This design was run with a modified .lib file in place of the original IHP SG13G2 PDK's. Gate delays, capacitances and power were changed (see the excerpt below), so these are not the results of the original IHP SG13G2. The PDK's .lef, .gds and wire RC files are unchanged.

[src/rtl/mem_port_arbiter.sv]
// Arbitrates the single unified memory port between the multicycle CPU and a DMA/debug loader.
// CPU has priority; a wait counter forces DMA service, and a burst counter limits how long DMA stalls the CPU.
module mem_port_arbiter #(
  parameter int unsigned AW       = 12,
  parameter int unsigned DW       = 16,
  parameter int unsigned MAX_WAIT = 4,
  parameter int unsigned BURST    = 4
) (
  input  logic          clk,
  input  logic          rst,
  input  logic          cpu_req,
  input  logic          cpu_we,
  input  logic [AW-1:0] cpu_addr,
  input  logic [DW-1:0] cpu_wdata,
  output logic [DW-1:0] cpu_rdata,
  output logic          cpu_stall,
  input  logic          dma_req,
  input  logic          dma_we,
  input  logic [AW-1:0] dma_addr,
  input  logic [DW-1:0] dma_wdata,
  output logic          dma_gnt,
  output logic [DW-1:0] dma_rdata,
  output logic          dma_rvalid,
  output logic [AW-1:0] mem_addr,
  output logic          mem_we,
  output logic [DW-1:0] mem_wdata,
  input  logic [DW-1:0] mem_rdata
);

  localparam int unsigned WW = $clog2(MAX_WAIT + 1);
  localparam int unsigned BW = $clog2(BURST + 1);
  localparam logic [WW-1:0] WAIT_MAX  = WW'(MAX_WAIT);
  localparam logic [BW-1:0] BURST_MAX = BW'(BURST);

  typedef enum logic {S_CPU, S_DMA} state_t;

  state_t        state;
  logic [WW-1:0] wait_cnt;
  logic [BW-1:0] burst_cnt;
  logic          cpu_gnt;

  // Grants are gated by rst so that no access reaches memory while reset is held.
  always_comb begin
    dma_gnt = 1'b0;
    cpu_gnt = 1'b0;
    if (!rst) begin
      if (state == S_CPU)
        dma_gnt = dma_req && (!cpu_req || (wait_cnt == WAIT_MAX));
      else
        dma_gnt = dma_req && (!cpu_req || (burst_cnt < BURST_MAX));
      cpu_gnt = cpu_req && !dma_gnt;
    end
  end

  always_comb begin
    if (dma_gnt) begin
      mem_addr  = dma_addr;
      mem_wdata = dma_wdata;
      mem_we    = dma_we;
    end else begin
      mem_addr  = cpu_addr;
      mem_wdata = cpu_wdata;
      mem_we    = cpu_gnt && cpu_we;
    end
  end

  assign cpu_stall = cpu_req && !cpu_gnt;
  assign cpu_rdata = mem_rdata;

  always_ff @(posedge clk or posedge rst) begin
    if (rst) begin
      state      <= S_CPU;
      wait_cnt   <= '0;
      burst_cnt  <= '0;
      dma_rvalid <= 1'b0;
      dma_rdata  <= '0;
    end else begin
      dma_rvalid <= dma_gnt && !dma_we;
      if (dma_gnt && !dma_we)
        dma_rdata <= mem_rdata;

      if (dma_gnt) begin
        state    <= S_DMA;
        wait_cnt <= '0;
        if (state == S_CPU)
          burst_cnt <= BW'(1);
        else if (burst_cnt != BURST_MAX)
          burst_cnt <= burst_cnt + 1'b1;
      end else begin
        // Leaving (or staying out of) a burst always restarts both counters,
        // except that a CPU-granted cycle with DMA pending ages the wait count.
        state     <= S_CPU;
        burst_cnt <= '0;
        if (state == S_CPU && dma_req && cpu_req && wait_cnt != WAIT_MAX)
          wait_cnt <= wait_cnt + 1'b1;
        else if (state == S_CPU && dma_req && cpu_req)
          wait_cnt <= WAIT_MAX;
        else
          wait_cnt <= '0;
      end
    end
  end

endmodule

[config.mk]
export PLATFORM = ihp-sg13g2
export DESIGN_NAME = mem_port_arbiter
export DESIGN_NICKNAME = d
export VERILOG_FILES = /design/src/rtl/mem_port_arbiter.sv
export SDC_FILE = /design/constraint.sdc
export NUM_CORES = 1
export LEC_CHECK = 0
export BUFFER_PORTS_ARGS = -buffer_cell sg13g2_buf_2
export CORE_MARGIN = 30
export CORE_UTILIZATION = 29
export DETAILED_ROUTE_END_ITERATION = 10
export GPL_TIMING_DRIVEN = 0
export LIB_FILES = /design/modified/sg13g2_stdcell_typ_1p20V_25C.lib
export PLACE_DENSITY = 0.73
export RECOVER_POWER = 50
export SLEW_MARGIN = 20
export SYNTH_ARGS = -nofsm -noshare
export SYNTH_HDL_FRONTEND = slang
export SYNTH_SLANG_ARGS = --single-unit
[constraint.sdc]
create_clock -name clk -period 1 [get_ports clk]
set_clock_uncertainty 0.2 [all_clocks]
set_input_delay 0.15 -clock clk [delete_from_list [all_inputs] [get_ports clk]]
set_output_delay 0.15 -clock clk [all_outputs]
set_load 0.01 [all_outputs]
[ihp-sg13g2_excerpts/config.mk]
# From ihp-sg13g2/config.mk (excerpt)
# A value set with ?= is a default, which the design's own settings replace.
export DONT_USE_CELLS += \
sg13g2_lgcp_1 \
sg13g2_sighold \
sg13g2_slgcp_1 \
sg13g2_dfrbp_2
export IO_PLACER_V ?= Metal2
export IO_PLACER_H ?= Metal3
export CORE_MARGIN ?= 17.5
export PLACE_DENSITY ?= 0.65
export MIN_ROUTING_LAYER    ?= Metal2
export MAX_ROUTING_LAYER    ?= Metal5
[ihp-sg13g2_excerpts/tech.lef]
# From ihp-sg13g2/lef/sg13g2_tech.lef (excerpt)
LAYER Metal2
  TYPE ROUTING ;
  DIRECTION VERTICAL ;
  PITCH 0.48 ;
  WIDTH 0.20 ;
END Metal2
LAYER Metal3
  TYPE ROUTING ;
  DIRECTION HORIZONTAL ;
  PITCH 0.42 ;
  WIDTH 0.20 ;
END Metal3
LAYER Metal4
  TYPE ROUTING ;
  DIRECTION VERTICAL ;
  PITCH 0.48 ;
  WIDTH 0.20 ;
END Metal4
LAYER Metal5
  TYPE ROUTING ;
  DIRECTION HORIZONTAL ;
  PITCH 0.42 ;
  WIDTH 0.20 ;
END Metal5
# From ihp-sg13g2/lef/sg13g2_stdcell.lef (excerpt)
SITE CoreSite
  CLASS CORE ;
  SIZE 0.48 BY 3.78 ;
END CoreSite
[ihp-sg13g2_excerpts/setRC.tcl]
# From ihp-sg13g2/setRC.tcl (excerpt)
# Resistance in kohm and capacitance in pF, per um of wire. Final timing uses extracted values instead.
set_layer_rc -layer Metal2 -resistance 2.53519E-03 -capacitance 1.69121E-04
set_layer_rc -layer Metal3 -resistance 1.54329E-03 -capacitance 1.82832E-04
set_layer_rc -layer Metal4 -resistance 6.31424E-04 -capacitance 1.66454E-04
set_layer_rc -layer Metal5 -resistance 6.84051E-04 -capacitance 8.57431E-05
set_wire_rc -signal -resistance 2.07259E-03 -capacitance 1.73072E-04
set_wire_rc -clock -resistance 2.48603E-03 -capacitance 1.44812E-04
[ihp-sg13g2_excerpts/modified/cells.lib]
/* modified .lib (not the original values) */
/* An excerpt, not the whole library; the values are the modified ones that the flow read. It holds,
   for a selection of cell families, the type with the most total area after synthesis (run 1). It
   also covers part of the worst setup path after synthesis (run 1). Some of that path's arcs have
   their delay table, with only the index points near the path's slews and loads. Where several
   tables fit an arc's edges, the slowest sets its delay; tables that set no delay on this path are
   left out. Further tables are examples, with their first few index points only. Everything else is
   left out. */
/* /design/modified/sg13g2_stdcell_typ_1p20V_25C.lib (modified) */
library (sg13g2_stdcell_typ_1p20V_25C) {
  delay_model : table_lookup;
  capacitive_load_unit (1,pf);
  leakage_power_unit : "1pW";
  time_unit : "1ns";
  voltage_unit : "1V";
  nom_voltage : 1.2;
  power_lut_template (POWER_7x7ds1) {
    variable_1 : input_transition_time;
    variable_2 : total_output_net_capacitance;
  }
  lu_table_template (TIMING_DELAY_7x7ds1) {
    variable_1 : input_net_transition;
    variable_2 : total_output_net_capacitance;
  }
  power_lut_template (passive_POWER_7x1ds1) {
    variable_1 : input_transition_time;
  }
  cell (sg13g2_a21oi_1) {
    area : 9.072;
    cell_leakage_power : 73.2653;
    pin (Y) {
      direction : "output";
      function : "!((A1*A2)+B1)";
    }
    pin (A1) {
      direction : "input";
      capacitance : 0.00406879;
      rise_capacitance : 0.00403099;
      fall_capacitance : 0.00410659;
    }
    pin (A2) {
      direction : "input";
      capacitance : 0.00411681;
      rise_capacitance : 0.00417936;
      fall_capacitance : 0.00405427;
    }
    pin (B1) {
      direction : "input";
      capacitance : 0.00388569;
      rise_capacitance : 0.00398088;
      fall_capacitance : 0.00379052;
    }
  }
  cell (sg13g2_a21oi_2) {
    area : 14.5152;
    pin (Y) {
      direction : "output";
      function : "!((A1*A2)+B1)";
      timing () {
        related_pin : "A1";
        timing_sense : negative_unate;
        timing_type : combinational;
        cell_rise (TIMING_DELAY_7x7ds1) {
          index_1 ("0.0966, 0.174");
          index_2 ("0.001, 0.0468, 0.078");
          values ( \
            "0.0464356, 0.145516, 0.208266", \
            "0.0553653, 0.164234, 0.227774" \
          );
        }
      }
    }
    pin (A1) {
      direction : "input";
      capacitance : 0.0078476;
      rise_capacitance : 0.00777345;
      fall_capacitance : 0.00792175;
    }
    pin (A2) {
      direction : "input";
      capacitance : 0.00820838;
      rise_capacitance : 0.00833134;
      fall_capacitance : 0.00808542;
    }
    pin (B1) {
      direction : "input";
      capacitance : 0.00761415;
      rise_capacitance : 0.00780523;
      fall_capacitance : 0.00742306;
    }
  }
  cell (sg13g2_and3_2) {
    area : 12.7008;
    cell_leakage_power : 170.411;
    pin (X) {
      direction : "output";
      function : "(A*B*C)";
      timing () {
        related_pin : "A";
        timing_sense : positive_unate;
        timing_type : combinational;
        cell_rise (TIMING_DELAY_7x7ds1) {
          index_1 ("0.0186, 0.0966");
          index_2 ("0.001, 0.0468");
          values ( \
            "0.103094, 0.184588", \
            "0.134951, 0.217058" \
          );
        }
      }
    }
    pin (A) {
      direction : "input";
      capacitance : 0.00296317;
      rise_capacitance : 0.00295885;
      fall_capacitance : 0.0029675;
    }
    pin (B) {
      direction : "input";
      capacitance : 0.00292779;
      rise_capacitance : 0.00298216;
      fall_capacitance : 0.00287342;
    }
    pin (C) {
      direction : "input";
      capacitance : 0.00293229;
      rise_capacitance : 0.00299971;
      fall_capacitance : 0.00286488;
    }
  }
  cell (sg13g2_buf_1) {
    area : 7.2576;
    cell_leakage_power : 63.9839;
    pin (X) {
      direction : "output";
      function : "A";
      internal_power () {
        related_pin : "A";
        rise_power (POWER_7x7ds1) {
          index_1 ("0.0186, 0.0966, 0.174");
          index_2 ("0.001, 0.0234");
          values ( \
            "0.00525727, 0.00563447", \
            "0.00500761, 0.00531678", \
            "0.00504256, 0.00526936" \
          );
        }
      }
    }
    pin (A) {
      direction : "input";
      capacitance : 0.00230866;
      rise_capacitance : 0.00233858;
      fall_capacitance : 0.00227873;
    }
  }
  cell (sg13g2_buf_8) {
    area : 23.5872;
    pin (X) {
      direction : "output";
      function : "A";
      timing () {
        related_pin : "A";
        timing_sense : positive_unate;
        timing_type : combinational;
        cell_rise (TIMING_DELAY_7x7ds1) {
          index_1 ("0.0966, 0.174");
          index_2 ("0.001, 0.1872");
          values ( \
            "0.0674485, 0.12074", \
            "0.0851587, 0.139864" \
          );
        }
      }
    }
    pin (A) {
      direction : "input";
      capacitance : 0.0087371;
      rise_capacitance : 0.00888303;
      fall_capacitance : 0.00859117;
    }
  }
  cell (sg13g2_dfrbpq_1) {
    area : 48.9888;
    cell_leakage_power : 566.673;
    pin (Q) {
      direction : "output";
      function : "IQ";
      timing () {
        related_pin : "CLK";
        timing_sense : non_unate;
        timing_type : rising_edge;
        cell_rise (TIMING_DELAY_7x7ds1) {
          index_1 ("0.0186, 0.0966");
          index_2 ("0.001, 0.0234, 0.039");
          values ( \
            "0.14537, 0.206047, 0.246331", \
            "0.180311, 0.241523, 0.281915" \
          );
        }
      }
    }
    pin (CLK) {
      direction : "input";
      capacitance : 0.00310204;
      rise_capacitance : 0.00332567;
      fall_capacitance : 0.00284114;
      internal_power () {
        rise_power (passive_POWER_7x1ds1) {
          index_1 ("0.0186, 0.0966, 0.174");
          values ( \
            "0.00673855, 0.0065029, 0.00651901" \
          );
        }
      }
    }
    pin (D) {
      direction : "input";
      capacitance : 0.00158997;
      rise_capacitance : 0.00157867;
      fall_capacitance : 0.00160129;
    }
    pin (RESET_B) {
      direction : "input";
      capacitance : 0.00569706;
      rise_capacitance : 0.00570818;
      fall_capacitance : 0.00568779;
    }
    ff (IQ,IQN) {
      clear : "RESET_B'";
      clocked_on : "CLK";
      next_state : "D";
    }
  }
  cell (sg13g2_inv_1) {
    area : 5.4432;
    cell_leakage_power : 37.1719;
    pin (Y) {
      direction : "output";
      function : "!(A)";
      timing () {
        related_pin : "A";
        timing_sense : negative_unate;
        timing_type : combinational;
        cell_rise (TIMING_DELAY_7x7ds1) {
          index_1 ("0.0186, 0.0966");
          index_2 ("0.001, 0.0234, 0.039");
          values ( \
            "0.0137783, 0.0568809, 0.0858518", \
            "0.0266884, 0.0853439, 0.115469" \
          );
        }
      }
    }
    pin (A) {
      direction : "input";
      capacitance : 0.0030395;
      rise_capacitance : 0.00309435;
      fall_capacitance : 0.00298465;
    }
  }
  cell (sg13g2_mux2_1) {
    area : 18.144;
    cell_leakage_power : 194.608;
    pin (X) {
      direction : "output";
      function : "(!S*A0)+(S*A1)";
      timing () {
        related_pin : "S";
        timing_sense : negative_unate;
        timing_type : combinational;
        when : "(A0 * !A1)";
        cell_fall (TIMING_DELAY_7x7ds1) {
          index_1 ("0.0186, 0.0966");
          index_2 ("0.001, 0.0234");
          values ( \
            "0.112272, 0.165794", \
            "0.139314, 0.192778" \
          );
        }
      }
      internal_power () {
        related_pin : "S";
        rise_power (POWER_7x7ds1) {
          index_1 ("0.0186, 0.0966");
          index_2 ("0.001, 0.0234, 0.039");
          values ( \
            "0.00862293, 0.0089845, 0.00901063", \
            "0.00853616, 0.00887939, 0.00893487" \
          );
        }
      }
    }
    pin (A0) {
      direction : "input";
      capacitance : 0.00261372;
      rise_capacitance : 0.00265363;
      fall_capacitance : 0.0025738;
    }
    pin (A1) {
      direction : "input";
      capacitance : 0.00271153;
      rise_capacitance : 0.00275129;
      fall_capacitance : 0.00267178;
    }
    pin (S) {
      direction : "input";
      capacitance : 0.00474729;
      rise_capacitance : 0.00479079;
      fall_capacitance : 0.00470379;
    }
  }
  cell (sg13g2_nand2_1) {
    area : 7.2576;
    cell_leakage_power : 93.4324;
    pin (Y) {
      direction : "output";
      function : "!(A*B)";
    }
    pin (A) {
      direction : "input";
      capacitance : 0.00271277;
      rise_capacitance : 0.00275198;
      fall_capacitance : 0.00267357;
    }
    pin (B) {
      direction : "input";
      capacitance : 0.00279943;
      rise_capacitance : 0.00291027;
      fall_capacitance : 0.00268859;
    }
  }
  cell (sg13g2_nand3_1) {
    area : 9.072;
    pin (Y) {
      direction : "output";
      function : "!(A*B*C)";
      timing () {
        related_pin : "B";
        timing_sense : negative_unate;
        timing_type : combinational;
        cell_fall (TIMING_DELAY_7x7ds1) {
          index_1 ("0.0186, 0.0966");
          index_2 ("0.001, 0.0234");
          values ( \
            "0.0677098, 0.239577", \
            "0.100712, 0.283293" \
          );
        }
      }
    }
    pin (A) {
      direction : "input";
      capacitance : 0.00270698;
      rise_capacitance : 0.0027408;
      fall_capacitance : 0.00267317;
    }
    pin (B) {
      direction : "input";
      capacitance : 0.00282892;
      rise_capacitance : 0.00292802;
      fall_capacitance : 0.00272983;
    }
    pin (C) {
      direction : "input";
      capacitance : 0.00280042;
      rise_capacitance : 0.00291423;
      fall_capacitance : 0.0026866;
    }
  }
  cell (sg13g2_nor2_1) {
    area : 7.2576;
    cell_leakage_power : 46.4372;
    pin (Y) {
      direction : "output";
      function : "!(A+B)";
    }
    pin (A) {
      direction : "input";
      capacitance : 0.00389207;
      rise_capacitance : 0.00385559;
      fall_capacitance : 0.00392855;
    }
    pin (B) {
      direction : "input";
      capacitance : 0.0037364;
      rise_capacitance : 0.00383075;
      fall_capacitance : 0.00364204;
    }
  }
  cell (sg13g2_nor2b_2) {
    area : 12.7008;
    pin (Y) {
      direction : "output";
      function : "!(A+!B_N)";
      timing () {
        related_pin : "B_N";
        timing_sense : positive_unate;
        timing_type : combinational;
        cell_rise (TIMING_DELAY_7x7ds1) {
          index_1 ("0.0186, 0.0966, 0.174");
          index_2 ("0.001, 0.0468");
          values ( \
            "0.0903409, 0.246079", \
            "0.134072, 0.289946", \
            "0.163105, 0.319891" \
          );
        }
      }
    }
    pin (A) {
      direction : "input";
      capacitance : 0.00725971;
      rise_capacitance : 0.00745981;
      fall_capacitance : 0.00705962;
    }
    pin (B_N) {
      direction : "input";
      capacitance : 0.003431;
      rise_capacitance : 0.00348803;
      fall_capacitance : 0.00337398;
    }
  }
  cell (sg13g2_o21ai_1) {
    area : 9.072;
    cell_leakage_power : 68.3856;
    pin (Y) {
      direction : "output";
      function : "!((A1+A2)*B1)";
      timing () {
        related_pin : "A1";
        timing_sense : negative_unate;
        timing_type : combinational;
        cell_rise (TIMING_DELAY_7x7ds1) {
          index_1 ("0.0186, 0.0966, 0.174");
          index_2 ("0.001, 0.0234, 0.039");
          values ( \
            "0.0835519, 0.279534, 0.41373", \
            "0.119185, 0.32004, 0.45459", \
            "0.142355, 0.354706, 0.489749" \
          );
        }
      }
    }
    pin (A1) {
      direction : "input";
      capacitance : 0.00343898;
      rise_capacitance : 0.00353346;
      fall_capacitance : 0.0033445;
    }
    pin (A2) {
      direction : "input";
      capacitance : 0.00340741;
      rise_capacitance : 0.00359809;
      fall_capacitance : 0.00321673;
    }
    pin (B1) {
      direction : "input";
      capacitance : 0.00327382;
      rise_capacitance : 0.00336561;
      fall_capacitance : 0.00318203;
    }
  }
  cell (sg13g2_xnor2_1) {
    area : 14.5152;
    cell_leakage_power : 204.505;
    pin (Y) {
      direction : "output";
      function : "!(A^B)";
      timing () {
        related_pin : "A";
        timing_sense : non_unate;
        timing_type : combinational;
        cell_rise (TIMING_DELAY_7x7ds1) {
          index_1 ("0.0186, 0.0966, 0.174");
          index_2 ("0.001, 0.0234, 0.039");
          values ( \
            "0.0429729, 0.147268, 0.218314", \
            "0.0647309, 0.172681, 0.244014", \
            "0.0782473, 0.19463, 0.26658" \
          );
        }
      }
    }
    pin (A) {
      direction : "input";
      capacitance : 0.00747698;
      rise_capacitance : 0.00752112;
      fall_capacitance : 0.00743284;
    }
    pin (B) {
      direction : "input";
      capacitance : 0.00676745;
      rise_capacitance : 0.00679578;
      fall_capacitance : 0.00673912;
    }
  }
}
Results with the modified .lib:
After elaboration in Yosys (flattened, before gate mapping)
Index checks and enable logic that the tools add are counted.

cells by class
  add/sub/neg operators = 2
  reduce and logical (&&, ||, !) cells = 15
  muxes and demuxes = 14
  equality and inequality tests = 4
  bitwise gates (word level) = 1
  order comparisons = 1

operators by type and width
  operator                                                                 count
  3-bit 2-to-1 mux                                                         6
  16-bit 2-to-1 mux                                                        1
  12-bit 2-to-1 mux                                                        1
  1-bit logical AND                                                        9
  3-bit by 1-bit adder with 3-bit output, second input constant            2
  1-bit 2-to-1 mux                                                         6
  3-bit inequality test, second input constant                             2
  1-bit zero test                                                          4
  3-bit equality test, second input constant                               1
  3-bit less-than comparator, second input constant                        1
  3-bit by 2-bit inequality test with 1-bit output, second input constant  1
  1-bit logical OR                                                         2
  1-bit NOT                                                                1

storage, ports and cells
  flip-flop bits (word level) = 24
  bits of input ports = 78
  output and inout bits = 64

Logic depth before layout (Yosys ltp)
Gate-level depths: netlist (run 1).

  depth after elaboration = 10
  depth in mapped cells = 6
  mapped depth without buffers = 4

Worst setup path before layout (run 1)
OpenSTA, ideal clock, no wires.

  path kind = reg-to-output
  start = register wait_cnt[2]
  end = output mem_addr[10]
  slack = -0.166 ns
  data arrival time = 0.816 ns
  stages on the path, launching flop included = 6
  cell sequence = dfrbpq_1 > nor2b_2 > nand3_1 > a21oi_2 > buf_8 > mux2_1

on the way
  longest elaborated chain between the ends = 7

ends and longest elaborated chain
  element                         RTL line  RTL
  start: declaration              38        logic [WW-1:0] wait_cnt;
  start signal: assignment        95        wait_cnt <= wait_cnt + 1'b1;
  3-bit equality test             48        dma_gnt = dma_req && (!cpu_req || (wait_cnt == WAIT_MAX));
  1-bit logical OR                48
  1-bit logical AND               48
  1-bit 2-to-1 mux                47        if (state == S_CPU)
  1-bit 2-to-1 mux (2 in series)  46        if (!rst) begin
  named net dma_gnt               21        output logic dma_gnt,
  12-bit 2-to-1 mux               56        if (dma_gnt) begin
  end: declaration                24        output logic [AW-1:0] mem_addr,

The timed path passes the listed nets, and every way through them passes these cells. The select of a mux whose other input is x is not followed.

Worst setup path after layout (run 1)
  start = register wait_cnt[2]
  end = output mem_addr[3]

on the way
  longest elaborated chain between the ends = 7

ends and longest elaborated chain
  element                         RTL line
  3-bit equality test             48
  1-bit logical OR                48
  1-bit logical AND               48
  1-bit 2-to-1 mux                47
  1-bit 2-to-1 mux (2 in series)  46
  12-bit 2-to-1 mux               56

No other way between the ends. The select of a mux whose other input is x is not followed.

Use of the excerpt's cells after synthesis (run 1)
cells by type
  library cell                   count  area of all instances (µm²)
  dfrbpq_1                       24     1,175.7
  mux2_1                         37     671.3
  buf_1                          16     116.1
  buf_8                          3      70.8
  nor2_1                         4      29.0
  xnor2_1                        2      29.0
  o21ai_1                        3      27.2
  nor2b_2                        2      25.4
  inv_1                          4      21.8
  nand2_1                        3      21.8
  a21oi_1                        2      18.1
  nand3_1                        2      18.1
  a21oi_2                        1      14.5
  and3_2                         1      12.7
  types not in the excerpt (10)  20     315.7
  all cells                      124    2,567.4

Slew, load and delay along the worst setup path after synthesis (run 1)
OpenSTA, ideal clock, no wires.

launch
  path kind = reg-to-output
  clock arrival at the launching flip-flop = 0.0000 ns

arc by arc
  library cell  arc     edge in and out  slew at the input (ns)  load (pF)  arc delay (ns)  arrival at the output (ns)
  dfrbpq_1      CLK->Q  rise->rise       0.0000                  0.0112     0.1647          0.1647
  nor2b_2       B_N->Y  rise->rise       0.0524                  0.0098     0.1391          0.3038
  nand3_1       B->Y    rise->fall       0.0735                  0.0107     0.1684          0.4722
  a21oi_2       A1->Y   fall->rise       0.1453                  0.0314     0.1220          0.5942
  buf_8         A->X    rise->rise       0.1066                  0.0519     0.0844          0.6785
  mux2_1        S->X    rise->fall       0.0305                  0.0100     0.1379          0.8164

end of the path
  data arrival time = 0.8164 ns
  required time = 0.6500 ns
  slack = -0.1664 ns

Results with the modified .lib:
==> results of run 1 <==
==> what timing repair did <==
| action | in CTS | in global routing |
|---|---|---|
| endpoints found under the hold margin | 16 | 0 |
| setup buffers | 8 | 11 |
| resized for setup | 24 | 19 |
| setup endpoints to repair | 53 | 53 |
| pin swaps | 6 | 9 |
| hold buffers | 16 | 0 |
==> flip-flops by register name, summed over array words and instances, names as in the netlist <==
register,cells
dma_rdata,16
burst_cnt,3
wait_cnt,3
dma_rvalid,1
state,1
==> worst max-delay path: cells and delay by family (launching register included) <==
kind            cells  cell delay (ns)
mux                 1             0.13
simple gates        2             0.23
compound gates      1             0.11
flops               1             0.17
buf+inv             4             0.27
==> area by class of cell <==
type,instances,area (um2),area share (%)
Buffer,21,247,5.27
Clock buffer,5,72.6,1.55
Inverter,4,29.0,0.619
Multi-Input combinational cell,75,1140,24.4
Sequential cell,24,1180,25.2
Timing Repair Buffer,181,2010,43.0
==> cell usage in the layout, fill, tap and decap left out, types with 2 or more instances in the layout <==
cell type	n
buf_2	144
mux2_1	37
buf_1	27
dfrbpq_1	20
dlygate4sd3_1	16
buf_16	7
buf_8	7
mux2_2	7
buf_4	6
nor2_1	4
dfrbpq_2	4
o21ai_1	3
nand2_1	3
inv_1	2
nor2b_2	2
a21oi_2	2
nand3_1	2
xor2_1	2
nor3_1	2
nor2b_1	2
xnor2_1	2
==> worst paths after layout <==
path / start / to / cells past startpoint
setup reg to reg: wait_cnt[2]$_DFF_PP0_ / dma_rdata[15]$_DFFE_PP0P_ / 7
hold reg to reg: dma_rdata[8]$_DFFE_PP0P_ / dma_rdata[8]$_DFFE_PP0P_ / 1
min in group clk: dma_rdata[8]$_DFFE_PP0P_ / dma_rdata[8]$_DFFE_PP0P_ / 1
max in group asynchronous: rst / burst_cnt[1]$_DFFE_PP0P_ / 4
setup / recovery: wait_cnt[2]$_DFF_PP0_ / mem_addr[3] / 8
hold / removal: rst / dma_rdata[7]$_DFFE_PP0P_ / 2
==> kinds of logic after synthesis <==
family / count (synthesis) / synth area share (%)
DFF: 24 / 45.8
xor gates and xnor gates: 4 / 2.26
muxes: 44 / 31.6
and+or+nand+nor: 20 / 7.07
buffers and inverters: 25 / 10.5
AOI/OAI and AO/OA: 7 / 2.83
==> per-layer routing <==
layer | track usage [%] | routed length, um | part of all wire (%) | vias up
Metal1 | - | - | - | 810
Metal3 | 5.83 | 2890 | 29 | 16
Metal4 | 0 | 169 | 1.7 | 0
Metal5 | 0 | 0 | 0 | -
Metal2 | 17.9 | 7060 | 70 | 671
==> through the flow <==
step | total power [mW] | instances | hold slack [ns]
global route | 2.16 | 310 | 0.0194
global placement | 1.58 | 265 | 0.0729
floorplan | 1.23 | 124 | 0.0603
finish | 2.05 | 310 | 0.0236
CTS | 2.06 | 301 | 0.0207
detailed placement | 1.59 | 272 | 0.0731
==> report_power, final <==
part / switching (mW) / total, mW / internal [mW]
Combinational: 0.281 / 0.710 / 0.429
Sequential: 0.0466 / 0.957 / 0.910
Clock: 0.211 / 0.381 / 0.170
Total: 0.538 / 2.05 / 1.51
==> impl_metrics.py, run 1 <==
metrics = {
    "placed_design": {
        "place_hpwl_um": 8480,
        "dpl_cell_area_um2": 3900,
        "pre_cts_slack_ns": -0.470,
        "routabilityCongestion": 0.526,
        "io_buffers": 141,
    },
    "floorplan": {
        "die_h_um": 154,
        "start_util_pct": 30.2,
        "num_rows": 24,
        "pin_count": 142,
        "core_um2": 8490,
        "die-area_um2": 23700,
        "fp.dieW_um": 154,
        "num_tap_cells": 0,
    },
    "logic_synthesis": {
        "syn_area_um2": 2570,
        "synth_area_per_cell_um2": 20.7,
        "syn_nets": 202,
        "yosysSeqAreaShare_pct": 45.8,
        "synthCells": 124,
        "synth_ff_type": "dfrbpq_1",
        "synth_warnings": 1,
        "synthTopCellsByCount": "37 x mux2_1, 24 x dfrbpq_1, 16 x buf_1",
        "synth.most_common_cell": "mux2_1",
        "yosys.area.top_type": "dfrbpq_1",
        "yosysTopAreaCellShare_pct": 45.8,
        "synth_cell_types": 24,
        "synth-seq-cells": 24,
        "synth_area_leaders": "dfrbpq_1 46%, mux2_1 26%, mux2_2 5.4%, buf_1 4.5%, buf_8 2.8%",
    },
    "critical_path": {
        "cp_max_fo": 8,
        "cpMostUsedCell": "buf_2",
        "critPathLaunchType": "flop",
        "cp_cell_sequence": "nor2b_2 -> nand3_1 -> buf_2 -> a21oi_2 -> buf_8 -> buf_16 -> mux2_1 -> buf_2",
        "path_class": "flop to output pin",
        "crit_path_max_incr_delay_ns": 0.17,
        "cp.arrival_ns": 1.05,
        "crit_slowest_cell": "dfrbpq_2",
        "required_ns": 0.65,
        "r2r_slack_ns": -0.14,
        "end_kind": "output pin",
    },
    "drt": {
        "antenna_left": 0,
        "avgViaCountPerCell": 4.83,
        "via_count": 1497,
        "drt-pass1-iter-count": 4,
        "drc": 0,
        "wl_per_cell_um": 32.7,
        "drt_wl_total_um": 10100,
        "drtIter0Drc": 66,
    },
    "sta": {
        "fin_crit_sh_pct": 140,
        "setup_viol": 51,
        "relSlewSlack_pct": 92.9,
        "hold_violations": 0,
        "setup_ws_ns": -0.397,
        "slew_viol_final": 0,
        "max_freq_mhz": 716,
        "min_period_ns": 1.40,
        "tightest_slew_ns": 0.178,
        "drv_fanout": 0,
        "fin_setup_tns_ns": -13.61,
        "rsz0062_at_grt": "yes",
    },
    "power": {
        "ir_drop_v": 0.00332,
        "p_leak_nw": 184,
        "p_per_area_nw_per_um2": 437,
    },
    "run_status": {
        "outcome": "finished, violations left",
        "violations": "negative setup slack",
    },
    "cells_and_area": {
        "fillers": 472,
        "drive_above_1_share_pct": 59.4,
        "nets": 390,
        "final_cell_area_um2": 4690,
        "post-route-util_pct": 55.2,
        "area_growth_syn_to_layout_pct": 82.5,
        "n_antenna_cell": 0,
    },
    "clock_network": {
        "cts.htree.levels": 2,
        "clock_latency_ns": 0.13,
        "clkSlewWorstSetupHoldPaths_ns": 0.03,
        "cts_made_buffers": 5,
        "cts_tree": "built",
        "clockRootBuffer": "buf_4",
        "clock-sinks": 24,
        "clockBufferDepth": 2,
    },
    "job": {
        "max-cap-violations": 0,
    },
    "grt": {
        "overflow": 0,
        "grt_pass1_wl_um": 13500,
        "grt_max_degree": 9,
        "grt_pass1_vias": 1492,
        "globalRouteTotalUtil_pct": 5.57,
        "antenna_found_initial": 0,
    },
    "worst_hold_path": {
        "hp-class": "input pin to async pin",
    },
}
Note: power is estimated with default switching activity, not from simulation.
==> inputs of run 2 (changes only) <==
==> constraint.sdc (replaced) <==
create_clock -name clk -period 1 [get_ports clk]
set_clock_uncertainty 0.2 [all_clocks]
set_input_delay 0.15 -clock clk [delete_from_list [all_inputs] [get_ports clk]]
set_output_delay 0.15 -clock clk [all_outputs]
set_load 0.02 [all_outputs]
Results with the modified .lib:
==> run 2 against run 1 <==
  * The run still ends with negative setup slack unresolved
  * Wire length rose by 5.4%
  * Count of clock-buffer cells in the layout up 3
  * Global-route usage rose by 0.20 points
  * Maximum frequency down 0.36%
  * Clock power increased by 11%
  * Die area stayed put
  * Sequential cell count stayed put
  * Critical path depth unchanged
  * Combinational power rose by 32%
  * Via count about the same
  * Cell count rose by 1.6%
  * Core utilization up 5.3 points
  * Largest power group unchanged
  * Highest routed layer unchanged
==> impl_metrics.py, run 2 (synthesized netlist as in run 1, its figures left out) <==
metrics = {
    "run_status": {
        "outcome": "finished, violations left",
        "violations": "negative setup slack",
    },
    "drt": {
        "drtIter0Drc": 53,
        "via_count": 1498,
        "drt_wl_total_um": 10700,
        "drc": 0,
        "wl_per_cell_um": 33.9,
        "drt-pass1-iter-count": 4,
        "avgViaCountPerCell": 4.76,
        "wl_metal2_um": 7310,
        "antenna_left": 0,
        "wl_metal4_um": 8,
        "dr_wl_metal3_um": 3360,
    },
    "critical_path": {
        "end_kind": "output pin",
        "path_class": "flop to output pin",
        "worstReg2RegStart": "wait_cnt[2]$_DFF_PP0_",
        "worst-path-buf-inv": 4,
        "critPathLaunchType": "flop",
        "rr_worst_depth": 8,
        "crit_slowest_cell": "dfrbpq_2",
        "cp.arrival_ns": 1.05,
        "path_delay_family": "buffers and inverters",
        "required_ns": 0.65,
        "r2r_end": "dma_rdata[7]$_DFFE_PP0P_",
        "cp_max_fo": 8,
        "cpMostUsedCell": "buf_8",
        "cp_cell_sequence": "nor2b_2 -> nand3_1 -> buf_2 -> a21oi_2 -> buf_8 -> buf_16 -> mux2_2 -> buf_8",
        "r2r_slack_ns": -0.18,
        "crit_path_max_incr_delay_ns": 0.17,
    },
    "floorplan": {
        "core_um2": 8490,
        "pin_count": 142,
        "die-area_um2": 23700,
        "fp.dieW_um": 154,
        "num_rows": 24,
        "start_util_pct": 30.2,
        "die_h_um": 154,
        "num_tap_cells": 0,
    },
    "clock_network": {
        "clock-sinks": 24,
        "cts_tree": "built",
        "clock_latency_ns": 0.13,
        "cts_made_buffers": 5,
        "clockRootBuffer": "buf_4",
        "clkSlewWorstSetupHoldPaths_ns": 0.03,
        "cts.htree.levels": 2,
        "clockBufferDepth": 2,
    },
    "cells_and_area": {
        "largest_reg_flops": 16,
        "final_cell_mix": "118 x buf_2, 34 x mux2_2, 30 x buf_1, 29 x buf_8, 19 x dfrbpq_1",
        "drive_above_1_share_pct": 68.6,
        "area_growth_syn_to_layout_pct": 100,
        "post-route-util_pct": 60.5,
        "final_common_cell": "buf_2",
        "fillers": 446,
        "nets": 392,
        "reg_top3": "dma_rdata: 16 flops, burst_cnt: 3 flops, wait_cnt: 3 flops",
        "n_antenna_cell": 0,
        "regMostFlops": "dma_rdata",
    },
    "worst_hold_path": {
        "hold_depth": 1,
        "min_to": "dma_rdata[12]$_DFFE_PP0P_",
        "hold_start": "dma_rdata[12]$_DFFE_PP0P_",
        "hp-class": "flop to flop",
    },
    "placed_design": {
        "routabilityCongestion": 0.549,
        "place_hpwl_um": 8520,
        "io_buffers": 141,
    },
    "sta": {
        "max_freq_mhz": 713,
        "fin_setup_tns_ns": -14.73,
        "min_period_ns": 1.40,
        "setup_ws_ns": -0.402,
        "setup_viol": 51,
        "relSlewSlack_pct": 93.0,
        "slew_viol_final": 0,
        "drv_fanout": 0,
        "fin_crit_sh_pct": 140,
        "whs_ns": 0.0801,
        "hold_violations": 0,
        "rsz0062_at_grt": "yes",
        "tightest_slew_ns": 0.176,
    },
    "power": {
        "ir_drop_v": 0.00613,
        "p_per_area_nw_per_um2": 451,
        "p_leak_nw": 174,
        "power_mw": 2.32,
    },
    "grt": {
        "antenna_found_initial": 0,
        "grt_max_degree": 9,
        "overflow": 0,
        "globalRouteTotalUtil_pct": 5.77,
        "grt_pass1_wl_um": 14100,
        "grt_pass1_vias": 1557,
    },
    "job": {
        "max-cap-violations": 0,
    },
}
==> run 2: cell types whose count changed in the layout (fill, tap and decap cells not counted) <==
cell      delta
buf_8       +22
inv_1        +1
mux2_2      +27
dfrbpq_1     -1
buf_1        +3
nor2_1       -2
buf_2       -26
dfrbpq_2     +1
nor2b_2      +1
inv_4        -1
nor2b_1      -1
mux2_1      -27
nor2_2       +2
buf_4        +6
==> run 2: layout make-up <==
type	instances	area (um2)	share of cell area, %
multi-input combinational	75	1200	23.4
buffer	21	247	4.81
timing repair buffer	183	2380	46.4
sequential	24	1180	23.1
clock buffer	8	94.3	1.84
inverter	4	23.6	0.459
==> run 2: worst max path at each step <==
stage | cells past startpoint | to | start | slack, ns
floorplan | 5 | mem_addr[10] | wait_cnt[2]$_DFF_PP0_ | -0.18
global placement | 7 | mem_addr[6] | dma_req | -0.30
detailed placement | 8 | mem_addr[6] | dma_req | -0.48
CTS | 8 | mem_addr[6] | wait_cnt[2]$_DFF_PP0_ | -0.40
global route | 8 | mem_wdata[11] | wait_cnt[2]$_DFF_PP0_ | -0.46
finish | 8 | mem_addr[6] | wait_cnt[2]$_DFF_PP0_ | -0.40
==> run 2: repair_timing <==
action | 4_1_cts | 5_1_grt
resized for setup | 66 | 9
setup buffers | 16 | 6
hold buffers | 16 | 0
hold endpoints to repair | 16 | 0
endpoints found under the setup margin | 53 | 53
pin swaps | 8 | 10
==> run 2: worst reg2reg max path: cells and delay by family, from the launching register on <==
kind,cells,stage delay (ns)
buf+inv,4,0.26
simple gates,2,0.25
flops,1,0.17
mux,1,0.10
compound gates,1,0.09
==> run 2: power breakdown <==
group          internal [mW]  switching, mW
clock                  0.202          0.220
combinational          0.535          0.401
sequential             0.911         0.0476
==> run 2: metrics by stage <==
| step | instance area [um2] | worst slack [ns] | cells |
|---|---|---|---|
| final | 5130 | -0.402 | 315 |
| after global routing | 5130 | -0.465 | 315 |
| after CTS | 5060 | -0.403 | 313 |
| after detailed placement | 3960 | -0.484 | 273 |
| after global placement | 3900 | -0.303 | 265 |
| after floorplan | 2620 | -0.182 | 124 |
==> run 2: layer usage <==
metal / vias up / global-route usage [%] / part of all wire [%]
Metal5: - / 0 / 0
Metal4: 0 / 0 / 0.075
Metal3: 6 / 6.73 / 31
Metal2: 676 / 17.7 / 68
Metal1: 816 / - / -
==> inputs of run 3 (changes only) <==
CORE_UTILIZATION = 36   (was 29)
PLACE_DENSITY = 0.87   (was 0.73)
Results with the modified .lib:
==> run 3 against run 2 <==
  * The flow still finishes with violations (negative setup slack)
  * Register-to-register slack got worse by 0.04 ns
  * Clock power fell by 2%
  * Sequential share of layout area up 0.34 points
  * Core utilization rose by 12 points
  * Hold slack got worse by 0.041 ns
  * Critical path type unchanged
  * Highest routed layer unchanged
==> impl_metrics.py, run 3 (synthesized netlist as in run 1, its figures left out) <==
metrics = {
    "grt": {
        "grt_pass1_wl_um": 15100,
        "globalRouteTotalUtil_pct": 6.92,
        "antenna_found_initial": 0,
        "overflow": 0,
        "grt_pass1_vias": 1607,
        "grt_max_degree": 9,
    },
    "clock_network": {
        "clock_latency_ns": 0.13,
        "clock-sinks": 24,
        "clkSlewWorstSetupHoldPaths_ns": 0.03,
        "clockBufferDepth": 2,
        "cts.htree.levels": 2,
        "cts_tree": "built",
        "clockRootBuffer": "buf_4",
        "cts_made_buffers": 5,
    },
    "drt": {
        "antenna_left": 0,
        "drc": 0,
        "avgViaCountPerCell": 5.05,
        "drtIter0Drc": 129,
        "drt_wl_total_um": 11300,
        "via_count": 1591,
        "wl_per_cell_um": 35.9,
        "drt-pass1-iter-count": 4,
    },
    "critical_path": {
        "worstReg2RegStart": "wait_cnt[2]$_DFF_PP0_",
        "crit_path_max_incr_delay_ns": 0.17,
        "r2r_end": "dma_rdata[7]$_DFFE_PP0P_",
        "crit_slowest_cell": "dfrbpq_2",
        "critPathLaunchType": "flop",
        "end_kind": "output pin",
        "cp_max_fo": 4,
        "cp.arrival_ns": 1.10,
        "path_class": "flop to output pin",
        "required_ns": 0.65,
        "r2r_slack_ns": -0.22,
        "cpMostUsedCell": "buf_8",
        "rr_worst_depth": 8,
        "cp_cell_sequence": "nor2b_2 -> nand3_1 -> buf_2 -> a21oi_2 -> buf_8 -> buf_8 -> mux2_2 -> buf_8",
    },
    "floorplan": {
        "start_util_pct": 36.8,
        "fp.dieW_um": 144,
        "die_h_um": 144,
        "num_tap_cells": 0,
        "core_um2": 6990,
        "pin_count": 142,
        "num_rows": 22,
        "die-area_um2": 20900,
    },
    "cells_and_area": {
        "nets": 392,
        "final_cell_area_um2": 5050,
        "drive_above_1_share_pct": 64.8,
        "post-route-util_pct": 72.3,
        "largest_reg_flops": 16,
        "area_growth_syn_to_layout_pct": 96.8,
        "n_antenna_cell": 0,
        "fillers": 306,
        "final_common_cell": "buf_2",
        "regMostFlops": "dma_rdata",
        "reg_top3": "dma_rdata: 16 flops, burst_cnt: 3 flops, wait_cnt: 3 flops",
        "final_cell_mix": "110 x buf_2, 39 x buf_1, 34 x mux2_2, 27 x buf_8, 20 x dfrbpq_1",
    },
    "sta": {
        "rsz0062_at_grt": "yes",
        "relSlewSlack_pct": 92.7,
        "fin_crit_sh_pct": 145,
        "hold_violations": 0,
        "tightest_slew_ns": 0.182,
        "setup_ws_ns": -0.452,
        "setup_viol": 53,
        "slew_viol_final": 0,
        "max_freq_mhz": 689,
        "min_period_ns": 1.45,
        "drv_fanout": 0,
    },
    "placed_design": {
        "routabilityCongestion": 0.545,
        "dpl_cell_area_um2": 3970,
        "place_hpwl_um": 8400,
        "io_buffers": 141,
    },
    "power": {
        "ir_drop_v": 0.00313,
        "p_per_area_nw_per_um2": 456,
        "p_leak_nw": 120,
    },
    "worst_hold_path": {
        "hold_start": "cpu_req",
        "min_to": "wait_cnt[0]$_DFF_PP0_",
        "hp-class": "input pin to flop",
        "hold_depth": 3,
    },
    "job": {
        "max-cap-violations": 0,
    },
    "run_status": {
        "outcome": "finished, violations left",
        "violations": "negative setup slack",
    },
}
[run 3: cell types whose count changed in the layout (fill, tap and decap cells not counted), moves of 2 or more]
cell and change:
buf_1 +9, buf_2 -8, buf_8 -2, nor2_2 -2
nor2_1 +2, buf_4 +2
[run 3: area by class of cell]
class	count	area (um2)	share of cell area (%)
Multi-Input combinational cell	75	1190	23.6
Inverter	4	23.6	0.467
Buffer	21	247	4.88
Timing Repair Buffer	183	2310	45.8
Sequential cell	24	1180	23.4
Clock buffer	8	94.3	1.87
[run 3: stage by stage]
step / setup WS [ns] / hold WS (ns) / TNS [ns] / total power, mW / std cells
2_1_floorplan: -0.182 / 0.0603 / -5.90 / 1.35 / 124
6_report: -0.452 / 0.0391 / -16.70 / 2.30 / 315
4_1_cts: -0.398 / 0.0530 / -13.86 / 2.29 / 309
3_3_place_gp: -0.313 / 0.0725 / -11.22 / 1.69 / 265
3_5_place_dp: -0.487 / 0.0739 / -16.70 / 1.71 / 274
5_1_grt: -0.495 / 0.0435 / -19.06 / 2.40 / 315
[run 3: per-layer routing]
| layer | share of wire, % | wire length [um] | GRT usage (%) |
|---|---|---|---|
| Metal2 | 71 | 8000 | 22.7 |
| Metal3 | 26 | 2950 | 6.77 |
| Metal4 | 3.2 | 366 | 0.170 |
| Metal5 | 0 | 0 | 0 |
[run 3: where the power goes]
part / internal, mW / switching (mW)
Sequential: 0.910 / 0.0507
Combinational: 0.519 / 0.408
Clock: 0.201 / 0.214
Total: 1.63 / 0.673
[run 3: worst max path at each step]
stage,startpoint,endpoint,slack [ns],cells after the start
after global placement,dma_req,mem_wdata[15],-0.31,7
final,wait_cnt[2]$_DFF_PP0_,mem_wdata[15],-0.45,8
after CTS,wait_cnt[2]$_DFF_PP0_,mem_wdata[15],-0.40,8
after global routing,wait_cnt[2]$_DFF_PP0_,mem_wdata[4],-0.49,8
after floorplan,wait_cnt[2]$_DFF_PP0_,mem_addr[10],-0.18,5
after detailed placement,dma_req,mem_wdata[6],-0.49,8
[run 3: timing repair]
action | CTS | global route
pin swaps | 5 | 6
hold buffers | 16 | 0
gates resized for setup | 55 | 10
setup buffers | 11 | 7
setup endpoints to repair | 53 | 54
hold endpoints to repair | 16 | 0
[run 3: critical path: cells and delay by family (launching register included)]
family,cells,cell delay (ns)
buffers and inverters,4,0.27
AND/OR/NAND/NOR,2,0.26
flip-flops,1,0.17
multiplexers,1,0.15
AO/OA/AOI/OAI,1,0.11
